**src/rtl/lsu_pkg.sv**
```systemverilog
// Shared types and constants for the load/store unit: FSM states, RV32I
// load/store funct3 encodings and the legal RAM latency range.
package lsu_pkg;

  typedef enum logic [1:0] {
    ST_IDLE,
    ST_READ,
    ST_WRITE,
    ST_DONE
  } lsu_state_e;

  localparam logic [2:0] F3_B  = 3'b000;
  localparam logic [2:0] F3_H  = 3'b001;
  localparam logic [2:0] F3_W  = 3'b010;
  localparam logic [2:0] F3_BU = 3'b100;
  localparam logic [2:0] F3_HU = 3'b101;

  localparam int RAM_LATENCY_MIN = 1;
  localparam int RAM_LATENCY_MAX = 7;

  function automatic bit ram_latency_ok(input int n);
    return (n >= RAM_LATENCY_MIN) && (n <= RAM_LATENCY_MAX);
  endfunction

endpackage

```
**src/rtl/lsu_align.sv**
```systemverilog
// Combinational lane logic: extracts and extends load data from a RAM word,
// and merges sub-word store data into a RAM word for read-modify-write.
module lsu_align
  import lsu_pkg::*;
(
  input  logic [2:0]  funct3,
  input  logic [1:0]  lane,
  input  logic [31:0] word,
  input  logic [15:0] wdata,
  output logic [31:0] load_data,
  output logic [31:0] store_data
);

  logic [7:0]  sel_b;
  logic [15:0] sel_h;

  always_comb begin
    case (lane)
      2'd0:    sel_b = word[7:0];
      2'd1:    sel_b = word[15:8];
      2'd2:    sel_b = word[23:16];
      default: sel_b = word[31:24];
    endcase
    sel_h = lane[1] ? word[31:16] : word[15:0];

    case (funct3)
      F3_B:    load_data = {{24{sel_b[7]}}, sel_b};
      F3_H:    load_data = {{16{sel_h[15]}}, sel_h};
      F3_BU:   load_data = {24'h0, sel_b};
      F3_HU:   load_data = {16'h0, sel_h};
      F3_W:    load_data = word;
      default: load_data = word;
    endcase

    // Only the addressed lane(s) change; the rest of the word is written back as read.
    store_data = word;
    case (funct3[1:0])
      2'b00: begin
        case (lane)
          2'd0:    store_data[7:0]   = wdata[7:0];
          2'd1:    store_data[15:8]  = wdata[7:0];
          2'd2:    store_data[23:16] = wdata[7:0];
          default: store_data[31:24] = wdata[7:0];
        endcase
      end
      2'b01: begin
        if (lane[1]) store_data[31:16] = wdata;
        else         store_data[15:0]  = wdata;
      end
      default: store_data = word;
    endcase
  end

endmodule

```
**src/rtl/lsu.sv**
```systemverilog
// RV32I load/store unit on a single word-wide RAM port without byte enables.
// Define LSU_MISALIGN_TRAP_EN to fault misaligned accesses instead of aligning them.
module lsu
  import lsu_pkg::*;
#(
  parameter int RAM_LATENCY = 1
) (
  input  logic        clk,
  input  logic        reset,
  input  logic        start_i,
  input  logic        is_store_i,
  input  logic [2:0]  funct3_i,
  input  logic [31:0] addr_i,
  input  logic [31:0] wdata_i,
  output logic        busy_o,
  output logic        done_o,
  output logic [31:0] rdata_o,
  output logic        fault_o,
  output logic        we_o,
  output logic [31:0] addr_o,
  input  logic [31:0] data_i,
  output logic [31:0] data_o
);

  // state    | meaning
  // ST_IDLE  | waiting for start_i
  // ST_READ  | RAM read in flight, RAM_LATENCY cycles
  // ST_WRITE | we_o asserted for one cycle
  // ST_DONE  | done_o pulse, then back to idle

  if (!ram_latency_ok(RAM_LATENCY)) begin : g_bad_latency
    $error("lsu: RAM_LATENCY must be in 1..7");
  end

  localparam logic [2:0] CNT_INIT = 3'(RAM_LATENCY - 1);

  lsu_state_e  state;
  logic [2:0]  cnt;
  logic [2:0]  f3_q;
  logic [1:0]  lane_q;
  logic [15:0] wdata_q;
  logic        store_q;

  logic        legal;
  logic        fault_req;
  logic [31:0] addr_eff;
  logic [31:0] load_data;
  logic [31:0] store_data;

  always_comb begin
    legal = is_store_i ? (funct3_i inside {F3_B, F3_H, F3_W})
                       : (funct3_i inside {F3_B, F3_H, F3_W, F3_BU, F3_HU});
    addr_eff = addr_i;
`ifdef LSU_MISALIGN_TRAP_EN
    fault_req = !legal
              || (funct3_i[1:0] == 2'b01 && addr_i[0])
              || (funct3_i[1:0] == 2'b10 && addr_i[1:0] != 2'b00);
`else
    fault_req = !legal;
    if (funct3_i[1:0] == 2'b01)      addr_eff[0]   = 1'b0;
    else if (funct3_i[1:0] == 2'b10) addr_eff[1:0] = 2'b00;
`endif
  end

  lsu_align u_align (
    .funct3     (f3_q),
    .lane       (lane_q),
    .word       (data_i),
    .wdata      (wdata_q),
    .load_data  (load_data),
    .store_data (store_data)
  );

  always_ff @(posedge clk or negedge reset) begin
    if (!reset) begin
      state   <= ST_IDLE;
      cnt     <= 3'd0;
      f3_q    <= 3'd0;
      lane_q  <= 2'd0;
      wdata_q <= 16'h0;
      store_q <= 1'b0;
      busy_o  <= 1'b0;
      done_o  <= 1'b0;
      rdata_o <= 32'h0;
      fault_o <= 1'b0;
      we_o    <= 1'b0;
      addr_o  <= 32'h0;
      data_o  <= 32'h0;
    end else begin
      case (state)
        ST_IDLE: begin
          if (start_i) begin
            f3_q    <= funct3_i;
            lane_q  <= addr_eff[1:0];
            wdata_q <= wdata_i[15:0];
            store_q <= is_store_i;
            cnt     <= CNT_INIT;
            busy_o  <= 1'b1;
            rdata_o <= 32'h0;
            if (fault_req) begin
              state   <= ST_DONE;
              done_o  <= 1'b1;
              fault_o <= 1'b1;
            end else if (is_store_i && funct3_i == F3_W) begin
              state  <= ST_WRITE;
              we_o   <= 1'b1;
              addr_o <= {addr_eff[31:2], 2'b00};
              data_o <= wdata_i;
            end else begin
              state  <= ST_READ;
              addr_o <= {addr_eff[31:2], 2'b00};
            end
          end
        end
        ST_READ: begin
          if (cnt == 3'd0) begin
            if (store_q) begin
              state  <= ST_WRITE;
              we_o   <= 1'b1;
              data_o <= store_data;
            end else begin
              state   <= ST_DONE;
              done_o  <= 1'b1;
              rdata_o <= load_data;
            end
          end else begin
            cnt <= cnt - 3'd1;
          end
        end
        ST_WRITE: begin
          we_o   <= 1'b0;
          done_o <= 1'b1;
          state  <= ST_DONE;
        end
        ST_DONE: begin
          done_o  <= 1'b0;
          fault_o <= 1'b0;
          busy_o  <= 1'b0;
          state   <= ST_IDLE;
        end
        default: state <= ST_IDLE;
      endcase
    end
  end

endmodule

```
**config.mk**
```make
export PLATFORM = asap7
export DESIGN_NAME = lsu
export DESIGN_NICKNAME = d
export VERILOG_FILES = /design/src/rtl/lsu_pkg.sv /design/src/rtl/lsu_align.sv /design/src/rtl/lsu.sv
export SDC_FILE = /design/constraint.sdc
export NUM_CORES = 1
export LEC_CHECK = 0
export BUFFER_PORTS_ARGS = -buffer_cell BUFx2_ASAP7_75t_R
export CAP_MARGIN = 20
export CORE_MARGIN = 1
export CORE_UTILIZATION = 55
export CORNER = WC
export DETAILED_ROUTE_END_ITERATION = 8
export PLACE_DENSITY = 0.84
export SLEW_MARGIN = 20
export SYNTH_ARGS = -nofsm -noshare
export SYNTH_HDL_FRONTEND = slang
export SYNTH_SLANG_ARGS = --single-unit
```
**constraint.sdc**
```tcl
# times in ps, capacitances in fF
create_clock -name clk -period 600 [get_ports clk]
set_clock_uncertainty 15 [all_clocks]
set_input_delay 120 -clock clk [delete_from_list [all_inputs] [get_ports clk]]
set_output_delay 120 -clock clk [all_outputs]
set_load 0.5 [all_outputs]
```
==> key figures, run 1 <==
Synth
  – Avg Synthesized Cell Area: 0.136 um^2
  – Register area share after synthesis: 0.444
  – Area share of the largest cell type after synthesis: 0.444
  – Mapped Area: 107 um^2
  – Yosys warnings: 1
  – Synth area leader: DFFASRHQNx1
  – Top cells by area, synth: DFFASRHQNx1, AO21x1, NOR2x1
  – Seq cells post-synth: 125
  – Post-Syn Instances: a little under 800
  – Cell variety after synth: 38

Setup path
  – Crit-path slowest cell: DFFASRHQNx1
  – Critical path arrival: 606 ps
  – Worst setup SP type: register
  – Max incr delay on CP: 112 ps
  – Largest delay contributor family on the critical path: compound AO/OA/AOI/OAI gates
  – R2R setup slack: 70 ps
  – Critical Path RT: between 600 and 700 ps
  – R2r endpoint: data_o[9]
  – Critical Path Fanout Max: 22
  – Worst Setup Path Type: reg2reg
  – R2r startpoint: state[0]
  – Reg2reg path depth: 6
  – Worst path cell trace: INVx2 > AO211x2 > OA211x2 > BUFx6f > OA21x2 > AO22x1
  – Buf/Inv on CP: 2
  – Crit end category: register

Die
  – Num rows: 51
  – Starting density of the core: 0.559
  – Die height: 15.9 um
  – IO Count: 203
  – Core Box Area: roughly 190 um^2
  – Die area: 254 um^2
  – Chip Width: 15.9 um

Final layout
  – Fraction of layout cells with a size suffix above 1: 0.361
  – FILL cells: 1002
  – # diodes: 0
  – Final net count: 1200
  – Syn-to-layout area delta: 24.3%

Routing
  – Routed WL: 2660 um
  – DR vias: 8704
  – DR WL/cell: between 2 and 2.5 um
  – Number of remaining DRC errors: 0
  – M4 routed WL: 457 um
  – DRT iter0 DRCs: between 200 and 300
  – Post-DRT Antenna Nets: 0
  – M3 wire length: 1250 um
  – Drt pass-1 iters: 4
  – M2 wire length: 806 um
  – Vias per cell: 7.18

Timing
  – Final setup viols: 0
  – Fin. Hold Viols: 0
  – Crit share post-route: 0.883
  – Min Tclk post-route: 530 ps
  – Slew Limit Fails: 0
  – Hold_ws: 4.45 ps
  – Max Clk Rate: between 1500 and 2000 MHz
  – Slew headroom: 0.320
  – Worst-Margin Slew: between 200 and 250 ps
  – RSZ-0062 raised after global routing: false
  – TNS Setup: 0 ps

Clocking
  – Cts bufs inserted: 17
  – H-tree Lvls: 4
  – CTS Sinks: ~130
  – Clock tree from TritonCTS: built
  – Resized Gates After CTS: 0
  – CTS Root Buffer Type: BUFx4
  – Worst-Skew Late Latency: approximately 130 ps
  – Clk slew on worst S/H paths: 23 ps
  – CTS max path bufs: 2

Run status
  – Status: completed

Global routing
  – First-pass GRT wire length: 4030 um
  – Total GRT Usage: 0.127
  – Vias in the first global route: ~7.9k
  – Total grt overflow: 0
  – Largest net degree at the start of global routing: 75

Place
  – Final HPWL DP: 2040 um
  – RePlAce Congestion: 0.593
  – # port buffers: 200

Pwr
  – Power per unit of standard cell area: 8730 nW/um^2
  – Pleak: 1310 nW
  – Maximum vdd drop: 2.77 mV

Job
  – Number of max-cap violations: 0

Min path
  – Hold Crit Class: in2async
-- worst max path at each step --
stage / start / to / slack [ps] / cells past startpoint
CTS: state[0] / data_o[9] / 79 / 6
global route: state[0] / data_o[31] / 56 / 6
floorplan: cnt[0] / rdata_o[21] / 162 / 7
global placement: funct3_i[0] / data_o[14] / 95 / 7
detailed placement: start_i / data_o[9] / 88 / 7
finish: state[0] / data_o[9] / 70 / 6
-- sequential cells by signal, indices dropped and copies added, names as in the netlist, 2 cells and up --
| name | flops |
|---|---|
| cnt | 3 |
| lane_q | 2 |
| state | 2 |
| addr_o | 30 |
| wdata_q | 16 |
| f3_q | 3 |
| data_o | 32 |
| rdata_o | 32 |
-- routing by layer --
layer,share of wire,track usage,vias up
M1,-,-,3175
M2,0.30,0.287,4540
M3,0.47,0.249,846
M4,0.17,0.0453,143
M5,0.055,0.0423,0
M6,0,0,0
M7,0,0,-
-- power by group --
group          internal (mW)  switching, mW
clock                  0.115         0.0854
sequential             0.309         0.0664
combinational          0.291          0.290
total                  0.715          0.442
-- layout make-up --
class / instances / area (um^2) / area share
Timing Repair Buffer: 231 / 17.9 / 0.135
Sequential cell: 125 / 47.4 / 0.357
Multi-Input combinational cell: 465 / 48.2 / 0.363
Tap cell: 102 / 2.97 / 0.0224
Clock inverter: 11 / 1.02 / 0.00769
Clock buffer: 21 / 3.99 / 0.0301
Inverter: 130 / 5.70 / 0.0429
Tie cell: 127 / 5.55 / 0.0418
-- layout by cell type (no fill, tap or decap), types with 9 or more instances in the layout --
cell,n
AND2x2,49
AND3x1,16
AO21x1,116
AO221x1,14
AO221x2,15
AO22x2,9
AO32x1,17
BUFx10,17
BUFx2,219
DFFASRHQNx1,125
INVx1,129
NAND2x1,14
NOR2x1,65
OA211x2,25
OA21x2,27
OAI21x1,32
OAI22x1,15
OR3x1,15
OR4x1,10
TIEHIx1,125
-- Yosys cell counts, drive strengths merged --
cell       instances
OR2                2
AO221             29
DFFASRHQN        125
AND5               2
TIELO              1
XNOR2              1
OR4               10
AOI211             5
OA21              27
OA211             25
AO21             117
OAI22             15
AO211              2
INV              130
AO32              17
AO222              2
NOR2              65
AND3              17
AOI22              1
AND4               3
TIEHI              1
NAND2             14
AO22              12
AND2              51
OR3               15
BUF               63
OAI21             32
AOI21              1
-- cell families after synthesis --
logic type,synth area share
buffers and inverters,0.104
other,0.000819
flip-flops,0.444
AO/OA/AOI/OAI,0.299
XOR/XNOR,0.00150
AND/OR/NAND/NOR,0.151
-- through the flow --
stage	area [um^2]	power, mW	worst slack, ps	util	cells
floorplan	112	0.824	162	-	910
detailed placement	127	0.955	88.1	0.665	1177
global route	133	1.20	55.6	0.695	1212
CTS	132	1.16	79.3	0.691	1209
finish	133	1.16	70.4	0.695	1212
global placement	127	0.946	94.7	0.665	1177
-- repair_timing --
item / 4_1_cts / 5_1_grt
hold endpoints to repair: 0 / 17
hold buffers: 0 / 1
setup buffers: 0 / 0
Note: power is estimated with default switching activity, not from simulation.
==> run 2: changes to the inputs <==
--- a/config.mk
+++ b/config.mk
@@ -8,10 +8,10 @@
 export BUFFER_PORTS_ARGS = -buffer_cell BUFx2_ASAP7_75t_R
 export CAP_MARGIN = 20
 export CORE_MARGIN = 1
-export CORE_UTILIZATION = 55
+export CORE_UTILIZATION = 40
 export CORNER = WC
 export DETAILED_ROUTE_END_ITERATION = 8
-export PLACE_DENSITY = 0.84
+export PLACE_DENSITY = 0.66
 export SLEW_MARGIN = 20
 export SYNTH_ARGS = -nofsm -noshare
 export SYNTH_HDL_FRONTEND = slang
==> key figures, run 2 (same netlist as run 1, synthesis figures left out) <==
Timing
  – Worst-Margin Slew: 233 ps
  – Final setup viols: 0
  – Crit share post-route: 0.868
  – Slew Limit Fails: 0
  – Post-route setup slack: 79.2 ps
  – RSZ-0062 raised after global routing: false
  – TNS Setup: 0 ps
  – Max Clk Rate: 1920 MHz
  – Slew headroom: 0.273
  – Fin. Hold Viols: 0
  – Min Tclk post-route: 521 ps
  – Hold_ws: about 7.8 ps

Routing
  – Post-DRT Antenna Nets: 0
  – Routed WL: between 2000 and 3000 um
  – Vias per cell: around 7.1
  – DRT iter0 DRCs: 390
  – DR WL/cell: 2.29 um
  – Drt pass-1 iters: 4
  – Number of remaining DRC errors: 0
  – DR vias: 8669

Final layout
  – Commonest cells after routing, fill and taps aside: BUFx2, INVx1, DFFASRHQNx1, TIEHIx1, AO21x1
  – # diodes: 0
  – Most common cell after layout, fill and taps aside: BUFx2
  – Syn-to-layout area delta: 23.9%
  – Top Registers: data_o (32), rdata_o (32), addr_o (30)
  – Fraction of layout cells with a size suffix above 1: 0.356
  – Final core utilization: 0.501
  – Fin area: 132 um^2
  – Final net count: between 1k and 1.5k
  – Final Non-Filler Cells: 1221
  – FILL cells: 1473

Clocking
  – CTS Sinks: 125
  – Worst-Skew Late Latency: 125 ps
  – Clk slew on worst S/H paths: 25 ps
  – Clock tree from TritonCTS: built
  – CTS Root Buffer Type: BUFx4
  – CTS max path bufs: 2
  – Post-CTS Setup Repair Bufs: 0
  – H-tree Lvls: 4
  – Cts bufs inserted: 17

Die
  – Num rows: 60
  – Chip Width: between 15 and 20 um
  – Die height: 18.3 um
  – Starting density of the core: 0.404
  – Die area: roughly 340 um^2
  – IO Count: between 200 and 250
  – Core Box Area: 264 um^2

Setup path
  – R2R setup slack: 79 ps
  – Critical Path Fanout Max: 22
  – Worst path cell trace: BUFx2 > AND4x1 > OA211x2 > BUFx6f > OA21x2 > AO22x2
  – Worst setup SP type: register
  – Critical path arrival: 598 ps
  – Crit end category: register
  – Critical Path RT: 677 ps
  – R2r startpoint: state[0]
  – Worst Setup Path Type: reg2reg
  – Reg2reg path depth: 6
  – Max incr delay on CP: around 120 ps
  – Crit-path slowest cell: DFFASRHQNx1
  – R2r endpoint: data_o[29]

Place
  – Pre-CTS setup slack: 86.7 ps
  – RePlAce Congestion: between 0.5 and 0.6
  – Final HPWL DP: 2120 um
  – Area after DPL: ~130 um^2
  – # port buffers: 200
  – Post-Place Cells: 1188

Min path
  – Hold path start: addr_i[10]
  – Hold Path Sink: addr_o[10]
  – Hold Crit Class: in2reg
  – WHS Path Cells: 2

Global routing
  – Vias in the first global route: 7662
  – Largest net degree at the start of global routing: 61
  – First-pass GRT wire length: 4180 um
  – Total grt overflow: 0
  – Total GRT Usage: 0.0977

Job
  – Number of max-cap violations: 0

Pwr
  – Maximum vdd drop: 3.42 mV
  – Tot Pwr: 1.15 mW
  – Power per unit of standard cell area: around 8700 nW/um^2
  – Pleak: 1270 nW

Run status
  – Status: completed
==> run 2: cell types whose count changed in the layout (fill, tap and decap cells not counted), moves of 2 or more <==
cell	previous run	this run
BUFx3	2	4
BUFx2	219	213
BUFx6f	6	4
BUFx5	3	1
BUFx8	2	0
==> run 2: worst max path at each step <==
stage	start	endpoint	slack, ps	cells after the start
global route	state[0]	data_o[29]	68	6
global placement	funct3_i[0]	data_o[9]	88	7
floorplan	cnt[0]	rdata_o[21]	162	7
detailed placement	funct3_i[0]	data_o[29]	87	7
CTS	state[0]	data_o[9]	84	6
finish	state[0]	data_o[29]	79	6
==> run 2: area by class of cell <==
class / instances / area (um^2) / share of cell area
multi-input combinational: 465 / 48.2 / 0.365
clock buffer: 18 / 3.57 / 0.0270
tie: 127 / 5.55 / 0.0420
timing repair buffer: 222 / 16.6 / 0.125
inverter: 130 / 5.70 / 0.0431
tap: 120 / 3.50 / 0.0264
clock inverter: 14 / 1.76 / 0.0133
sequential: 125 / 47.4 / 0.358
==> run 2: critical path: cells and delay by family, from the launching register on <==
kind	cells	cell delay, ps
AO/OA/AOI/OAI	3	156
buffers and inverters	2	120
flip-flops	1	125
AND/OR/NAND/NOR	1	57
==> run 2: what timing repair did <==
| item | CTS | global route |
|---|---|---|
| hold buffers | 0 | 1 |
| gates resized for setup | 0 | 0 |
| hold endpoints to repair | 0 | 3 |
==> run 2: report_power, final <==
group          internal [mW]  total [mW]  switching (mW)  leakage, nW
clock                  0.108       0.200          0.0916         96.1
combinational          0.287       0.580           0.291          897
sequential             0.309       0.373          0.0643          278
total                  0.704        1.15           0.447         1270
==> run 2: layer usage <==
metal / up-vias / global-route usage / wire length [um]
M2: 4750 / 0.235 / 1050
M1: 3157 / - / -
M5: 0 / 0.0317 / 122
M3: 637 / 0.182 / 1300
M6: 0 / 0 / 0
M7: - / 0 / 0
M4: 125 / 0.0343 / 328
==> run 3: changes to the inputs <==
--- a/config.mk
+++ b/config.mk
@@ -11,8 +11,10 @@
 export CORE_UTILIZATION = 40
 export CORNER = WC
 export DETAILED_ROUTE_END_ITERATION = 8
+export GPL_TIMING_DRIVEN = 0
 export PLACE_DENSITY = 0.66
 export SLEW_MARGIN = 20
 export SYNTH_ARGS = -nofsm -noshare
 export SYNTH_HDL_FRONTEND = slang
 export SYNTH_SLANG_ARGS = --single-unit
+export TNS_END_PERCENT = 10
==> key figures, run 3 (same netlist as run 1, synthesis figures left out) <==
Routing
  – Routed WL: 2980 um
  – Vias per cell: around 7.1
  – DRT iter0 DRCs: 294
  – M4 routed WL: 359 um
  – Number of remaining DRC errors: 0
  – M3 wire length: roughly 1400 um
  – Post-DRT Antenna Nets: 0
  – Drt pass-1 iters: 6
  – DR WL/cell: ~2.4 um
  – M2 wire length: between 1000 and 1500 um
  – DR vias: 8973

Timing
  – Crit share post-route: 0.799
  – Max Clk Rate: 2090 MHz
  – Min Tclk post-route: 479 ps
  – TNS Setup: 0 ps
  – Fin. Hold Viols: 0
  – RSZ-0062 raised after global routing: false
  – Final setup viols: 0
  – Slew headroom: 0.567
  – Worst-Margin Slew: ~140 ps
  – Slew Limit Fails: 0

Global routing
  – Total grt overflow: 0
  – Largest net degree at the start of global routing: 48
  – First-pass GRT wire length: 4470 um
  – Vias in the first global route: 7971
  – Total GRT Usage: 0.105

Setup path
  – Worst Setup Path Type: reg2reg
  – R2r startpoint: cnt[0]
  – Critical path arrival: 556 ps
  – R2R setup slack: 121 ps
  – Worst setup SP type: register
  – Crit end category: register
  – Critical Path Fanout Max: 10
  – Critical Path RT: 677 ps
  – Worst setup path startpoint: cnt[0]

Clocking
  – CTS Sinks: 125
  – CTS max path bufs: 2
  – Resized Gates After CTS: 0
  – Clock tree from TritonCTS: built
  – Cts bufs inserted: 17
  – Clk slew on worst S/H paths: 26 ps
  – CTS Root Buffer Type: BUFx4
  – # hold bufs at CTS: 1
  – H-tree Lvls: 4
  – Worst-Skew Late Latency: roughly 130 ps
  – Post-CTS Setup Repair Bufs: 0

Die
  – Chip Width: 18.3 um
  – Num rows: 60
  – Die height: 18.3 um
  – Die area: 336 um^2
  – Starting density of the core: 0.404
  – IO Count: 203
  – Core Box Area: 264 um^2

Final layout
  – Fraction of layout cells with a size suffix above 1: 0.381
  – # diodes: 0
  – Final net count: roughly 1.2k
  – Top Registers: data_o (32), rdata_o (32), addr_o (30)
  – Syn-to-layout area delta: 28.7%
  – Most common cell after layout, fill and taps aside: BUFx2
  – Final core utilization: 0.520
  – Commonest cells after routing, fill and taps aside: BUFx2, INVx1, DFFASRHQNx1, TIEHIx1, AO21x1

Job
  – Number of max-cap violations: 0

Min path
  – Hold Crit Class: in2reg
  – Hold path start: addr_i[10]

Pwr
  – Maximum vdd drop: between 3 and 4 mV
  – Power per unit of standard cell area: 8700 nW/um^2
  – Pleak: 1380 nW

Place
  – # port buffers: 200
  – RePlAce Congestion: a little under 0.6
  – Final HPWL DP: 2320 um

Run status
  – Status: completed
==> run 3: cell count changes in the layout (fill, tap and decap cells not counted), moves of 2 or more <==
cell          before  now
BUFx6f             4    8
BUFx3              4    7
INVx3              4    2
BUFx24             0    2
BUFx2            213  247
CKINVDCx5p33       1    3
BUFx4f             0    2
==> run 3: metal layers <==
metal	share of wire	up-vias	track usage
M1	-	3247	-
M2	0.38	4912	0.251
M3	0.46	696	0.197
M4	0.12	116	0.0339
M5	0.046	2	0.0350
M6	0	0	0
M7	0	-	0
==> run 3: layout make-up <==
cell class,instances,area (um^2)
fillers,1516,127
multi-input cells,465,48.2
flip-flops and latches,125,47.4
repair buffers,204,15.7
inverters,130,5.70
tie cells,127,5.55
plain buffers,63,5.37
well taps,120,3.50
clock buffers,17,3.37
clock inverters,15,2.64
==> run 3: per-stage QoR <==
stage / cells / setup WS, ps / area, um^2 / power [mW] / hold slack (ps)
final: 1266 / 121 / 137 / 1.20 / 7.30
after global routing: 1266 / 107 / 137 / 1.24 / 0.00314
after CTS: 1265 / 125 / 137 / 1.20 / 5.59
after detailed placement: 1232 / 102 / 131 / 0.993 / 67.6
after global placement: 1230 / 57.9 / 130 / 0.988 / 66.8
after floorplan: 910 / 162 / 112 / 0.824 / 64.2
==> run 3: report_power, final <==
| group | internal, mW | total (mW) | switching, mW |
|---|---|---|---|
| logic | 0.311 | 0.624 | 0.312 |
| registers | 0.309 | 0.370 | 0.0613 |
| clock network | 0.105 | 0.202 | 0.0966 |
| total | 0.726 | 1.20 | 0.470 |
==> run 3: final timing paths <==
check,cells after the start,endpoint
worst max-delay path,7,rdata_o[30]
worst min-delay path,2,addr_o[10]
worst max register to register,7,rdata_o[30]
worst min register to register,1,data_o[25]
max in group asynchronous,4,addr_o[19]
min in group asynchronous,3,data_o[12]
==> run 3: critical path, stage by stage (launching register included) <==
cell and delay (ps):
DFFASRHQNx1 113, AND3x4 57, AO211x2 52, AND3x1 52
BUFx6f 38, AND2x4 35, BUFx4f 35, AO221x2 45
